==> src/rtl/control_sequencer.sv <==
// Six-T-state controller for the 8-bit bus CPU: one-hot T-state ring plus
// combinational strobe decode of the current state and the IR opcode nibble.
module control_sequencer (
  input  logic       clk,
  input  logic       rst_n,
  input  logic [3:0] opcode,
  output logic       cp,
  output logic       ep,
  output logic       lm_n,
  output logic       ce_n,
  output logic       li_n,
  output logic       ei_n,
  output logic       la_n,
  output logic       ea,
  output logic       su,
  output logic       eu,
  output logic       lb_n,
  output logic       lo_n,
  output logic [5:0] tstate,
  output logic       halted
);

  localparam logic [3:0] OP_LDA = 4'h0;
  localparam logic [3:0] OP_ADD = 4'h1;
  localparam logic [3:0] OP_SUB = 4'h2;
  localparam logic [3:0] OP_OUT = 4'hE;
  localparam logic [3:0] OP_HLT = 4'hF;

  typedef enum logic [5:0] {
    T1 = 6'b000001,
    T2 = 6'b000010,
    T3 = 6'b000100,
    T4 = 6'b001000,
    T5 = 6'b010000,
    T6 = 6'b100000
  } state_t;

  state_t state;

  always_ff @(posedge clk) begin
    if (!rst_n) begin
      state  <= T1;
      halted <= 1'b0;
    end else if (!halted) begin
      // HLT freezes the ring in T4 until the next reset
      if (state == T4 && opcode == OP_HLT) begin
        halted <= 1'b1;
      end else begin
        case (state)
          T1:      state <= T2;
          T2:      state <= T3;
          T3:      state <= T4;
          T4:      state <= T5;
          T5:      state <= T6;
          T6:      state <= T1;
          default: state <= T1;
        endcase
      end
    end
  end

  assign tstate = state;

  always_comb begin
    cp   = 1'b0;
    ep   = 1'b0;
    lm_n = 1'b1;
    ce_n = 1'b1;
    li_n = 1'b1;
    ei_n = 1'b1;
    la_n = 1'b1;
    ea   = 1'b0;
    su   = 1'b0;
    eu   = 1'b0;
    lb_n = 1'b1;
    lo_n = 1'b1;
    // Reset and halt both hold every strobe at its inactive level
    if (rst_n && !halted) begin
      case (state)
        T1: begin
          ep   = 1'b1;
          lm_n = 1'b0;
        end
        T2: cp = 1'b1;
        T3: begin
          ce_n = 1'b0;
          li_n = 1'b0;
        end
        T4: begin
          if (opcode == OP_LDA || opcode == OP_ADD || opcode == OP_SUB) begin
            ei_n = 1'b0;
            lm_n = 1'b0;
          end else if (opcode == OP_OUT) begin
            ea   = 1'b1;
            lo_n = 1'b0;
          end
        end
        T5: begin
          if (opcode == OP_LDA) begin
            ce_n = 1'b0;
            la_n = 1'b0;
          end else if (opcode == OP_ADD || opcode == OP_SUB) begin
            ce_n = 1'b0;
            lb_n = 1'b0;
          end
        end
        T6: begin
          if (opcode == OP_ADD || opcode == OP_SUB) begin
            eu   = 1'b1;
            la_n = 1'b0;
            su   = (opcode == OP_SUB);
          end
        end
        default: ;
      endcase
    end
  end

endmodule

==> config.mk <==
export PLATFORM = ihp-sg13g2
export DESIGN_NAME = control_sequencer
export DESIGN_NICKNAME = d
export VERILOG_FILES = /design/src/rtl/control_sequencer.sv
export SDC_FILE = /design/constraint.sdc
export NUM_CORES = 1
export LEC_CHECK = 0
export BUFFER_PORTS_ARGS = -buffer_cell sg13g2_buf_2
export CAP_MARGIN = 20
export CORE_AREA = 20 20 83 86
export DETAILED_ROUTE_END_ITERATION = 16
export DIE_AREA = 0 0 103 106
export HOLD_SLACK_MARGIN = 0.08
export SYNTH_ARGS = -nofsm -noshare
export SYNTH_HDL_FRONTEND = slang
export SYNTH_SLANG_ARGS = --single-unit
==> constraint.sdc <==
create_clock -name clk -period 1.8 [get_ports clk]
set_input_delay 0 -clock clk [delete_from_list [all_inputs] [get_ports clk]]
set_output_delay 0 -clock clk [all_outputs]
set_load 0.01 [all_outputs]
After elaboration in Yosys (flattened, before gate mapping):

Index checks and enable logic that the tools add are counted.
W data, S select, Z words.

* flip-flop bits (word level): 7
* latch bits: 0
* bits in writable memories: 0
* ROM bits: 0
* output and inout bits: 19
* logic and storage cells: 60
* memories: 0

* add/subtract/negate cells: 0
* multipliers: 0
* divide/modulo/power cells: 0
* magnitude comparators: 0
* eq/ne operators: 10
* shift operators: 0
* multiplexer cells: 38
* bitwise logic cells: 2
* reductions and logical operators: 8

Operators by type and width (number)
* $mux W1: 34
* $pmux W6 S5: 1
* $eq A4 B4 Y1 const B: 2
* $eq A6 B1 Y1 const B: 1
* $eq A6 B2 Y1 const B: 1
* $eq A6 B3 Y1 const B: 1
* $eq A6 B4 Y1 const B: 1
* $eq A6 B5 Y1 const B: 1
* $eq A6 B6 Y1 const B: 1
* $pmux W1 S2: 3
* $eq A4 B1 Y1 const B: 1
* $eq A4 B2 Y1 const B: 1
* $logic_not A4 Y1: 1
* $logic_or A1 B1 Y1: 3
* $logic_and A1 B1 Y1: 2
* $not A1 Y1: 2
* $reduce_and A2 Y1: 1
* $logic_not A1 Y1: 1

Longest topological paths before layout:

Gate-level depths: netlist of run 1.

* depth in word-level cells: 6
* depth in mapped cells: 5
* depth with buffers taken out: 4

Worst setup path before layout of run 1:

No wires, ideal clock.

* path type: reg2reg
* start point: reg state[0] (netlist: tstate[0])
* end point: reg state[1] (netlist: tstate[1])
* data arrival time: 762 ps
* data required time: 1672 ps
* path slack: 910 ps
* stages on the path, launching flop included: 5
* buffers on the path: 0
* path through: dfrbpq_1 -> nor4_2 -> nand3_1 -> and2_1 -> o21ai_1

* word-level cells in the longest chain between the ends: 4
* elaborated cells on any way between the ends: 9

RTL lines
* from (decl): RTL line 38 `state_t state;`
* from (signal assigned): RTL line 42 `state <= T1;`
* from (signal assigned): RTL line 50 `T1: state <= T2;`
* from (signal assigned): RTL line 51 `T2: state <= T3;`
* $eq A6 B4 Y1: RTL line 46, 49
* $logic_and A1 B1 Y1: RTL line 46 `if (state == T4 && opcode == OP_HLT) begin`
* $not A1 Y1 (no line)
* $reduce_and A2 Y1 (no line)

Several ways; a longest one is shown, not always the timed one.
A chain may end at the register's enable or synchronous reset.

Worst setup path after layout of run 1:

* start point: reg state[2] (netlist: tstate[2])
* end point: out ce_n

* word-level cells in the longest chain between the ends: 3
* elaborated cells on any way between the ends: 4

RTL lines
* $eq A6 B5 Y1 / $eq A6 B3 Y1 (equally long branches): RTL line 79 `case (state)`
* $pmux W1 S2 (*): RTL line 79
* $mux W1 (*): RTL line 78 `if (rst_n && !halted) begin`
* to (decl): RTL line 10 `output logic ce_n,`

Every way passes the cells marked *; elsewhere a longest branch is shown, timed or not.

==> summary.md, run 1 <==
| Metric | Value |
|---|---|
| Slew HR | `between 90% and 100%` |
| Synth Instances | `81` |
| RSZ-0062 raised after global routing | `false` |
| Layout net count | `around 130` |
| Status | `completed` |
| Starting DRT DRC Count | `between 60 and 70` |
| Worst EP required | `roughly 1.8 ns` |
| Slowest stage delay, CP | `0.25 ns` |
| Clock Skew | `0.00847 ns` |
| Post-synthesis xor/xnor area fraction | `1.39%` |
| Post-synthesis simple-gate area fraction | `~44%` |
| Clk slew on worst S/H paths | `~0.050 ns` |
| Number of well taps | `0` |
| Period utilization | `between 60% and 70%` |
| Pins over their fanout limit | `0` |
| Post-Syn Area | `between 1000 and 1500 sq um` |
| Flop-to-flop setup slack | `0.69 ns` |
| Min-delay src | `opcode[2]` |
| Critical path arrival | `about 1.2 ns` |
| Initial DRT Pass Iterations | `4` |
| Initial antenna violation count | `0` |
| Synthesis-stage register bit count | `7` |
| Compound-cell area share of the yosys netlist | `about 15%` |
| Setup Buffers After CTS | `0` |
| Syn avg cell area | `about 13 sq um` |
| Worst Hold Depth | `4` |
| First-pass GRT wire length | `4050 um` |
| GPL Wtd Cong | `around 0.49` |
| Share of cells above drive strength 1 | `about a quarter` |
| Worst Hold End | `tstate[3]` |
| Root buffer cell | `buf_2` |
| Synth Warn # | `1` |
| Final setup vio count | `0` |
| WS Path Type | `reg -> out` |
| Overall Global Routing Usage | `under 10%` |
| Insertion delay to the later sink of the worst-skew pair | `~0.16 ns` |
| Area of the die | `between 10000 and 15000 sq um` |
| Hold Fails Final Rpt | `0` |
| Kind of end point of the critical path | `output pin` |
| Max IR drop VDD | `approximately 0.0018 V` |
| Register area share after synthesis | `around 33%` |
| Routed vias | `roughly 660` |
| Post-cts sizing count | `0` |
| Routed len/inst | `between 20 and 25 um` |
| # port buffers | `24` |
| Hpwl dp | `approximately 2100 um` |
| Class of the worst hold path | `in -> reg` |
| Filler Cell Count | `roughly 270` |
| Max-Cap Viols | `0` |
| Hold_buf cts | `1` |
| Drt total wl | `around 2500 um` |
| Slowest-stage cell, CP | `nor4_1` |
| Core Rows | `16` |
| Pin count of the biggest net entering global routing | `9` |
| Clk buf depth | `2` |
| Num CTS Buffers | `3` |
| Gr ovfl total | `0` |
| Leak Pwr | `0.154 uW` |
| CTS tree | `built` |
| Die X | `approximately 100 um` |
| Starting density of the core | `around 28%` |
| Crit Reg-Reg Startpoint | `tstate[2]` |
| Power per cell area | `slightly below 300 nW/um^2` |
| Routed Antenna Nets | `0` |
| Largest family of logic cells by synthesized area | `simple AND/OR/NAND/NOR gates` |
| Post-Route Setup TNS | `0 ns` |
| CTS HTree Levels | `1` |
| Layout area overhead | `29.5%` |
| Top-level I/O count | `25` |
| Worst-margin pin slew | `about 0.23 ns` |
| Slew Viols, Final | `0` |
| Post-synth top flop | `dfrbpq_1` |
| Core footprint | `between 3000 and 4000 sq um` |
| Multiplexer area fraction after synthesis | `0%` |
| Crit Path Max Fanout | `6` |
| Routed vias/inst | `around 5.6` |
| RR Endpoint | `tstate[5]` |
| Diodes inserted | `0` |
| Fmax | `slightly above 0.8 GHz` |
| Synth cell types | `26` |
| Shortest period the worst path allows | `1.23 ns` |
| Cell chain of the critical path | `buf_1, nor4_1, and2_1, a21oi_1, or2_1, buf_2` |
| Sink Count | `7` |
| Fin util | `35.9%` |
| Die height | `106 um` |
| DRC | `0` |
| Vias in the first global route | `between 600 and 700` |
| Critical Path Source Type | `register` |
| R2r worst-path depth | `5` |
## Yosys cell counts (3+ instances only)
cell type / number / area, sq um
o21ai_1: 9 / 81.6
dfrbpq_1: 7 / 343
inv_1: 7 / 38.1
nand2b_1: 6 / 54.4
or2_1: 6 / 54.4
nand2_1: 5 / 36.3
nand3_1: 5 / 45.4
nor2_1: 5 / 36.3
a21oi_1: 4 / 36.3
and2_1: 4 / 36.3
nor2b_1: 3 / 27.2
nor3_1: 3 / 27.2
## logic make-up (layout without fill, tap and decap cells)
| logic type | count (synthesis) | after routing |
|---|---|---|
| AND/OR/NAND/NOR | 48 | 48 |
| buffers and inverters | 8 | 39 |
| AO/OA/AOI/OAI | 16 | 16 |
| flip-flops | 7 | 7 |
| other | 1 | 7 |
| XOR/XNOR | 1 | 1 |
## cells in the final DEF (no fill, tap or decap), types with 2 or more instances in the layout
| cell | n |
|---|---|
| buf_2 | 27 |
| o21ai_1 | 9 |
| inv_1 | 8 |
| dfrbpq_1 | 7 |
| tiehi | 7 |
| nand2b_1 | 6 |
| or2_1 | 6 |
| nand2_1 | 5 |
| nand3_1 | 5 |
| nor2_1 | 5 |
| and2_1 | 4 |
| a21oi_1 | 4 |
| nor2b_1 | 3 |
| nor3_1 | 3 |
| buf_1 | 3 |
| or4_1 | 2 |
| nor4_1 | 2 |
| nand3b_1 | 2 |
## worst max-delay path: cells and delay by family (launching register included)
kind | cells | cell delay, ns
and+or+nand+nor | 3 | 0.56
buffers and inverters | 2 | 0.22
DFF | 1 | 0.21
AOI/OAI and AO/OA | 1 | 0.08
## how the worst max path moves through the flow
| stage | start | endpoint | slack (ns) | cells past startpoint |
|---|---|---|---|---|
| after floorplan | tstate[0] | tstate[1] | 0.91 | 4 |
| after global placement | tstate[2] | tstate[5] | 0.74 | 5 |
| after detailed placement | tstate[2] | tstate[5] | 0.74 | 5 |
| after CTS | tstate[2] | ce_n | 0.57 | 6 |
| after global routing | tstate[2] | ce_n | 0.44 | 6 |
| final | tstate[2] | ce_n | 0.57 | 6 |
## routing by layer
layer	wire (um)	GRT usage (%)
Metal5	2	0
Metal4	45	0
Metal3	948	4.71
Metal2	1550	9.93
## registers in the layout (all words and copies together), names as in the netlist
| register | flops |
|---|---|
| tstate | 6 |
| halted | 1 |
## cell type report
type / instances / area [sq um] / share of cell area (%)
inverter: 7 / 38.1 / 2.81
timing repair buffer: 28 / 256 / 18.9
clock buffer: 3 / 27.2 / 2.01
tie: 7 / 50.8 / 3.75
sequential: 7 / 343 / 25.3
clock inverter: 1 / 5.44 / 0.402
multi-input combinational: 65 / 635 / 46.9
## report_power, final
group | internal (uW) | switching (uW) | total [uW]
clock | 34.6 | 38.0 | 72.7
combinational | 44.5 | 46.6 | 91.1
sequential | 224 | 13.9 | 237
## stage by stage
stage / hold slack [ns] / instances / worst slack, ns / cell area [sq um] / power, uW
CTS: 0.181 / 118 / 0.572 / 1360 / 404
finish: 0.189 / 118 / 0.574 / 1360 / 401
global route: 0.189 / 118 / 0.438 / 1360 / 427
floorplan: 0.0944 / 87 / 0.910 / 1090 / 297
detailed placement: 0.216 / 113 / 0.742 / 1310 / 330
global placement: 0.218 / 113 / 0.737 / 1310 / 329
No activity file was read; power rests on OpenSTA's default activity.
==> run 2, diff against run 1 <==
==> constraint.sdc (replaced) <==
create_clock -name clk -period 1.2 [get_ports clk]
set_input_delay 0 -clock clk [delete_from_list [all_inputs] [get_ports clk]]
set_output_delay 0 -clock clk [all_outputs]
set_load 0.01 [all_outputs]
==> summary.md, run 2 (synthesis gave the netlist of run 1 again) <==
| Metric | Value |
|---|---|
| GPL Wtd Cong | `0.489 (about the same)` |
| Max IR drop VDD | `0.00343 V (was 0.00183 V)` |
| Leak Pwr | `0.153 uW (was 0.154 uW)` |
| # port buffers | `24 (unchanged)` |
| Die height | `106 um (unchanged)` |
| Initial DRT Pass Iterations | `4 (unchanged)` |
| Number of well taps | `0 (unchanged)` |
| Shortest period the worst path allows | `approximately 1.1 ns` |
| Top-level I/O count | `25 (unchanged)` |
| Starting DRT DRC Count | `50 (was 61)` |
| Vias in the first global route | `637 (was 639)` |
| Clock Skew | `0.00708 ns (was 0.00847 ns)` |
| RR Endpoint | `tstate[1] (was tstate[5])` |
| Clk buf depth | `2 (unchanged)` |
| Slowest-stage cell, CP | `dfrbpq_1 (was nor4_1)` |
| Status | `completed (unchanged)` |
| Drt total wl | `2590 um (was 2540 um)` |
| Core footprint | `3770 sq um (unchanged)` |
| Pins over their fanout limit | `0 (unchanged)` |
| WS Path Type | `reg -> out (unchanged)` |
| Metal4 wire len | `4 um (was 45 um)` |
| Min-delay src | `opcode[2] (unchanged)` |
| Multi-input gate area | `646 sq um (was 635 sq um)` |
| Gr ovfl total | `0 (unchanged)` |
| Kind of end point of the critical path | `output pin (unchanged)` |
| Routed Metal2 length | `1670 um (was 1550 um)` |
| Sink Count | `7 (unchanged)` |
| CTS tree | `built (unchanged)` |
| Most frequent cells in the layout | `buf_2, o21ai_1, inv_1 (unchanged)` |
| Overall Global Routing Usage | `3.37% (was 3.46%)` |
| Routed Antenna Nets | `0 (unchanged)` |
| Period utilization | `between 90% and 100%` |
| Initial antenna violation count | `0 (unchanged)` |
| Max reg flops | `6 (unchanged)` |
| R2r worst-path depth | `5 (unchanged)` |
| GR Metal2 Demand/Resource | `9.89% (was 9.93%)` |
| Hpwl dp | `2190 um (was 2110 um)` |
| Metal4 Use GR | `0% (unchanged)` |
| Root buffer cell | `buf_2 (unchanged)` |
| Layout area overhead | `31.5% (was 29.5%)` |
| Routed len/inst | `21.8 um (was 21.5 um)` |
| Most frequent CP cell | `buf_2` |
| Routed vias/inst | `5.39 (was 5.56)` |
| Flop-to-flop setup slack | `0.22 ns (was 0.69 ns)` |
| Crit Reg-Reg Startpoint | `tstate[4] (was tstate[2])` |
| Max-Cap Viols | `0 (unchanged)` |
| Total power | `614 uW (was 401 uW)` |
| Critical path arrival | `1.08 ns (was 1.23 ns)` |
| Most common cell after layout, fill and taps aside | `buf_2 (unchanged)` |
| Slew HR | `92.7% (was 90.7%)` |
| First-pass GRT wire length | `3950 um (was 4050 um)` |
| Core Rows | `16 (unchanged)` |
| Grt peak-use layer | `Metal2 (unchanged)` |
| Fmax | `roughly 0.9 GHz` |
| Hold Fails Final Rpt | `0 (unchanged)` |
| CTS HTree Levels | `1 (unchanged)` |
| DRC | `0 (unchanged)` |
| Worst Hold Depth | `4 (unchanged)` |
| Post-Route Setup TNS | `0 ns (unchanged)` |
| Final setup vio count | `0 (unchanged)` |
| Crit Path Max Fanout | `6 (unchanged)` |
| Power per cell area | `446 nW/um^2 (was 296 nW/um^2)` |
| Family with the most delay on the worst path | `simple AND/OR/NAND/NOR gates (unchanged)` |
| Worst Hold End | `tstate[3] (unchanged)` |
| Insertion delay to the later sink of the worst-skew pair | `0.15 ns (was 0.16 ns)` |
| Metal3 Track Usage GR | `4.44% (was 4.71%)` |
| Clk slew on worst S/H paths | `0.05 ns (about the same)` |
| Pin count of the biggest net entering global routing | `9 (unchanged)` |
| WL Metal3 | `916 um (was 948 um)` |
| Num CTS Buffers | `3 (unchanged)` |
| Worst EP required | `1.20 ns (was 1.80 ns)` |
| Cell chain of the critical path | `nor4_2, buf_2, nand2_2, or4_1, inv_1, buf_2 (was buf_1, nor4_1, and2_1, a21oi_1, or2_1, buf_2)` |
| Starting density of the core | `27.7% (unchanged)` |
| Layout net count | `126 (was 125)` |
| Slowest stage delay, CP | `0.23 ns (was 0.25 ns)` |
| Area of the die | `10900 sq um (unchanged)` |
| Sequential Area | `345 sq um (was 343 sq um)` |
| Worst-margin pin slew | `0.183 ns (was 0.234 ns)` |
| Critical Path Source Type | `register (unchanged)` |
| Class of the worst hold path | `in -> reg (unchanged)` |
| Buf/Inv on CP | `3 (was 2)` |
| RSZ-0062 raised after global routing | `false (unchanged)` |
| Die X | `103 um (unchanged)` |
| Slew Viols, Final | `0 (unchanged)` |
| Diodes inserted | `0 (unchanged)` |
| Filler Cell Count | `262 (was 265)` |
| Share of cells above drive strength 1 | `26.9% (was 24.6%)` |
| Routed vias | `641 (was 656)` |
-- run 2: area by class of cell --
type / instances / share of cell area, %
inverters: 7 / 2.77
tie cells: 7 / 3.69
flip-flops and latches: 7 / 25.0
clock buffers: 3 / 1.98
multi-input cells: 65 / 46.9
repair buffers: 29 / 19.2
clock inverters: 1 / 0.395
-- run 2: how the worst max path moves through the flow --
stage                         start        end  cells past startpoint
final                     tstate[4]         ea                      6
after global routing         halted         eu                      5
after CTS                 tstate[0]         ea                      5
after detailed placement  tstate[0]  tstate[1]                      4
after global placement    tstate[0]  tstate[1]                      4
after floorplan           tstate[0]  tstate[1]                      4
-- run 2: timing repair --
| action | in CTS | in global routing |
|---|---|---|
| setup endpoints to repair | 0 | 3 |
| setup buffers | 0 | 1 |
| hold buffers | 1 | 0 |
| gates resized for setup | 0 | 2 |
| hold endpoints to repair | 3 | 0 |
-- run 2: per-stage QoR --
step | setup WS [ns] | hold WS (ns) | instances | cell area, sq um | utilization [%]
4_1_cts | 0.0658 | 0.177 | 118 | 1360 | 35.9
3_5_place_dp | 0.158 | 0.222 | 113 | 1310 | 34.6
3_3_place_gp | 0.201 | 0.214 | 113 | 1310 | 34.6
2_1_floorplan | 0.310 | 0.0944 | 87 | 1090 | -
5_1_grt | 0.0228 | 0.190 | 119 | 1380 | 36.5
6_report | 0.118 | 0.173 | 119 | 1380 | 36.5
-- run 2: layer usage --
metal | part of all wire [%] | vias to the layer above
Metal5 | 0 | -
Metal2 | 64 | 284
Metal3 | 35 | 2
Metal1 | - | 355
Metal4 | 0.15 | 0
-- run 2: worst min-delay path: cells and delay by family --
family	cells	cell delay, ns
AO/OA/AOI/OAI	1	0.06
buffers and inverters	1	0.07
AND/OR/NAND/NOR	2	0.17
-- run 2: where the power goes --
group / internal [uW] / total (uW) / switching [uW]
logic: 73.0 / 147 / 73.6
registers: 337 / 359 / 22.0
clock network: 51.9 / 108 / 56.3
total: 462 / 614 / 152
==> run 3, diff against run 2 <==
--- a/config.mk
+++ b/config.mk
@@ -5,6 +5,7 @@
 export SDC_FILE = /design/constraint.sdc
 export NUM_CORES = 1
 export LEC_CHECK = 0
+export ABC_AREA = 1
 export BUFFER_PORTS_ARGS = -buffer_cell sg13g2_buf_2
 export CAP_MARGIN = 20
 export CORE_AREA = 20 20 83 86
==> summary.md, run 3 <==
| Metric | Value |
|---|---|
| Initial antenna violation count | `0 (unchanged)` |
| Routed len/inst | `19.3 um (was 21.8 um)` |
| Cell area after layout | `1360 sq um (was 1380 sq um)` |
| Flop-to-flop setup slack | `0.20 ns (was 0.22 ns)` |
| Starting density of the core | `27.6% (was 27.7%)` |
| Layout net count | `135 (was 126)` |
| Final worst setup slack | `0.103 ns (was 0.118 ns)` |
| Root buffer cell | `buf_2 (unchanged)` |
| Min-delay src | `opcode[0] (was opcode[2])` |
| Gr ovfl total | `0 (unchanged)` |
| WS Path Type | `in -> out (was reg -> out)` |
| Synth top area cells | `dfrbpq_1, nor2_1, nand3_1 (was dfrbpq_1, o21ai_1, nand2b_1)` |
| Layout area overhead | `30.8% (was 31.5%)` |
| Yosys top cell by area | `dfrbpq_1 (unchanged)` |
| Slew HR | `93.1% (was 92.7%)` |
| Hold Fails Final Rpt | `0 (unchanged)` |
| Multiplexer area fraction after synthesis | `0% (unchanged)` |
| Max-Cap Viols | `0 (unchanged)` |
| CTS HTree Levels | `1 (unchanged)` |
| Synth Instances | `92 (was 81)` |
| Non-Filler Instances | `128 (was 119)` |
| Top-level I/O count | `25 (unchanged)` |
| Pre-CTS WS | `0.224 ns (was 0.158 ns)` |
| Critical Path Source Type | `input pin (was register)` |
| Class of the worst hold path | `in -> reg (unchanged)` |
| Compound-cell area share of the yosys netlist | `6.10% (was 14.9%)` |
| Initial DRT Pass Iterations | `4 (unchanged)` |
| Syn avg cell area | `11.3 sq um (was 12.9 sq um)` |
| Final setup vio count | `0 (unchanged)` |
| Period utilization | `91.4% (was 90.2%)` |
| Status | `completed (unchanged)` |
| Kind of end point of the critical path | `output pin (unchanged)` |
| Post-Syn Area | `1040 sq um (was 1050 sq um)` |
| Insertion delay to the later sink of the worst-skew pair | `0.15 ns (about the same)` |
| Most common cell after layout, fill and taps aside | `buf_2 (unchanged)` |
| Die height | `106 um (unchanged)` |
| Crit Path Max Fanout | `7 (was 6)` |
| Starting DRT DRC Count | `102 (was 50)` |
| Synthesis-stage register bit count | `7 (unchanged)` |
| Overall Global Routing Usage | `3.43% (was 3.37%)` |
| Clk slew on worst S/H paths | `0.05 ns (about the same)` |
| Leak Pwr | `0.153 uW (about the same)` |
| Power per cell area | `403 nW/um^2 (was 446 nW/um^2)` |
| Share of cells above drive strength 1 | `33.6% (was 26.9%)` |
| Clock Skew | `0.000199 ns (was 0.00708 ns)` |
| Post-synth top flop | `dfrbpq_1 (unchanged)` |
| Post-Route Setup TNS | `0 ns (unchanged)` |
| Sink Count | `7 (unchanged)` |
| Vias in the first global route | `653 (was 637)` |
| Pins over their fanout limit | `0 (unchanged)` |
| Synth cell types | `18 (was 26)` |
| Fmax | `0.912 GHz (was 0.924 GHz)` |
| Worst EP required | `1.20 ns (about the same)` |
| Register area share after synthesis | `32.9% (was 32.8%)` |
| First-pass GRT wire length | `3930 um (was 3950 um)` |
| Worst-margin pin slew | `0.172 ns (was 0.183 ns)` |
| Crit Reg-Reg Startpoint | `tstate[0] (was tstate[4])` |
| Pin count of the biggest net entering global routing | `8 (was 9)` |
| WL Metal3 | `1080 um (was 916 um)` |
| Diodes inserted | `0 (unchanged)` |
| Metal4 wire len | `58 um (was 4 um)` |
| Num CTS Buffers | `3 (unchanged)` |
| Die X | `103 um (unchanged)` |
| Post-synthesis simple-gate area fraction | `52.3% (was 44.4%)` |
| Synth Warn # | `1 (unchanged)` |
| Most frequent cells in the layout | `buf_2, nor2_1, nand2_1, inv_1, nand3_1 (was buf_2, o21ai_1, inv_1)` |
| Area of the die | `10900 sq um (unchanged)` |
| Max IR drop VDD | `0.00340 V (was 0.00343 V)` |
| Hpwl dp | `2190 um (about the same)` |
| Routed vias/inst | `5.13 (was 5.39)` |
| Slew Viols, Final | `0 (unchanged)` |
| Clk buf depth | `2 (unchanged)` |
| RSZ-0062 raised after global routing | `false (unchanged)` |
| Number of well taps | `0 (unchanged)` |
| Routed vias | `656 (was 641)` |
| GPL Wtd Cong | `0.508 (was 0.489)` |
| Largest family of logic cells by synthesized area | `simple AND/OR/NAND/NOR gates (unchanged)` |
| Drt total wl | `2470 um (was 2590 um)` |
| CTS tree | `built (unchanged)` |
| Top-count cell post-synth | `nor2_1 (was o21ai_1)` |
| Post-Place Cells | `123 (was 113)` |
| Worst Hold End | `halted (was tstate[3])` |
| Routed Metal2 length | `1330 um (was 1670 um)` |
| RR Endpoint | `tstate[5] (was tstate[1])` |
| Worst Hold Depth | `5 (was 4)` |
| Core Rows | `16 (unchanged)` |
| Post-synthesis xor/xnor area fraction | `0% (was 1.39%)` |
| Max reg flops | `6 (unchanged)` |
| Core footprint | `3770 sq um (unchanged)` |
| Shortest period the worst path allows | `1.10 ns (was 1.08 ns)` |
| Synth top cells by count | `nor2_1, nand2_1, inv_1 (was o21ai_1, dfrbpq_1, inv_1)` |
| Routed Antenna Nets | `0 (unchanged)` |
| DRC | `0 (unchanged)` |
| # port buffers | `24 (unchanged)` |
| R2r worst-path depth | `7 (was 5)` |
| Post-Place Cell Area | `1310 sq um (about the same)` |
| Synth top area share | `32.9% (was 32.8%)` |
| Critical path arrival | `1.10 ns (was 1.08 ns)` |
==> run 3: changes by cell type in the layout (fill, tap and decap cells not counted), sizes merged, moves of 2 or more <==
cell / before / now
or4: 2 / 0
nand3b: 2 / 0
nor4: 3 / 0
and2: 4 / 0
nand3: 5 / 11
a21oi: 4 / 2
o21ai: 9 / 5
buf: 31 / 28
nand2b: 6 / 1
or2: 6 / 0
nand2: 6 / 17
inv: 8 / 15
nor2: 5 / 27
==> run 3: how the worst max path moves through the flow <==
stage / startpoint / end / cells after the start
5_1_grt: rst_n / la_n / 10
4_1_cts: rst_n / la_n / 10
2_1_floorplan: tstate[0] / tstate[3] / 8
3_3_place_gp: tstate[0] / tstate[2] / 7
6_report: rst_n / la_n / 10
3_5_place_dp: tstate[0] / tstate[1] / 7
==> run 3: per-stage QoR <==
step / utilization, % / hold WS (ns) / total power, uW
2_1_floorplan: - / 0.0859 / 404
3_3_place_gp: 34.7 / 0.218 / 446
3_5_place_dp: 34.7 / 0.213 / 445
4_1_cts: 36.0 / 0.224 / 553
5_1_grt: 36.1 / 0.241 / 583
6_report: 36.1 / 0.224 / 549
==> run 3: layout make-up <==
type / count / area [sq um]
Fill cell: 269 / 2410
Multi-Input combinational cell: 70 / 611
Sequential cell: 7 / 343
Timing Repair Buffer: 26 / 241
Inverter: 14 / 83.5
Tie cell: 7 / 50.8
Clock buffer: 3 / 27.2
Clock inverter: 1 / 5.44
==> run 3: worst max-delay path: stages <==
cell,delay (ns)
dlygate4sd3_1,0.34
buf_2,0.11
inv_1,0.06
nor2_2,0.10
inv_2,0.08
nor2_2,0.09
nand2_1,0.06
nor2_1,0.09
o21ai_1,0.08
buf_2,0.09
==> run 3: report_power, final <==
group / internal (uW) / switching, uW / total [uW]
Sequential: 329 / 10.2 / 339
Clock: 51.8 / 54.2 / 106
Combinational: 41.8 / 61.5 / 103
Total: 422 / 126 / 549
==> run 3: layer usage <==
metal	track usage, %	share of wire (%)
Metal2	9.10	54
Metal5	0	0
Metal4	0	2.4
Metal3	5.20	44
==> run 3: logic make-up (layout without fill, tap and decap cells) <==
family,count (synthesis),in the layout
compound gates,7,7
buf+inv,14,44
flops,7,7
other cells,1,7
simple gates,63,63
==> run 3: timing repair <==
item / 4_1_cts / 5_1_grt
endpoints found under the hold margin: 7 / 0
setup endpoints to repair: 0 / 1
gates resized for setup: 0 / 1
setup buffers: 0 / 0
hold buffers: 1 / 0
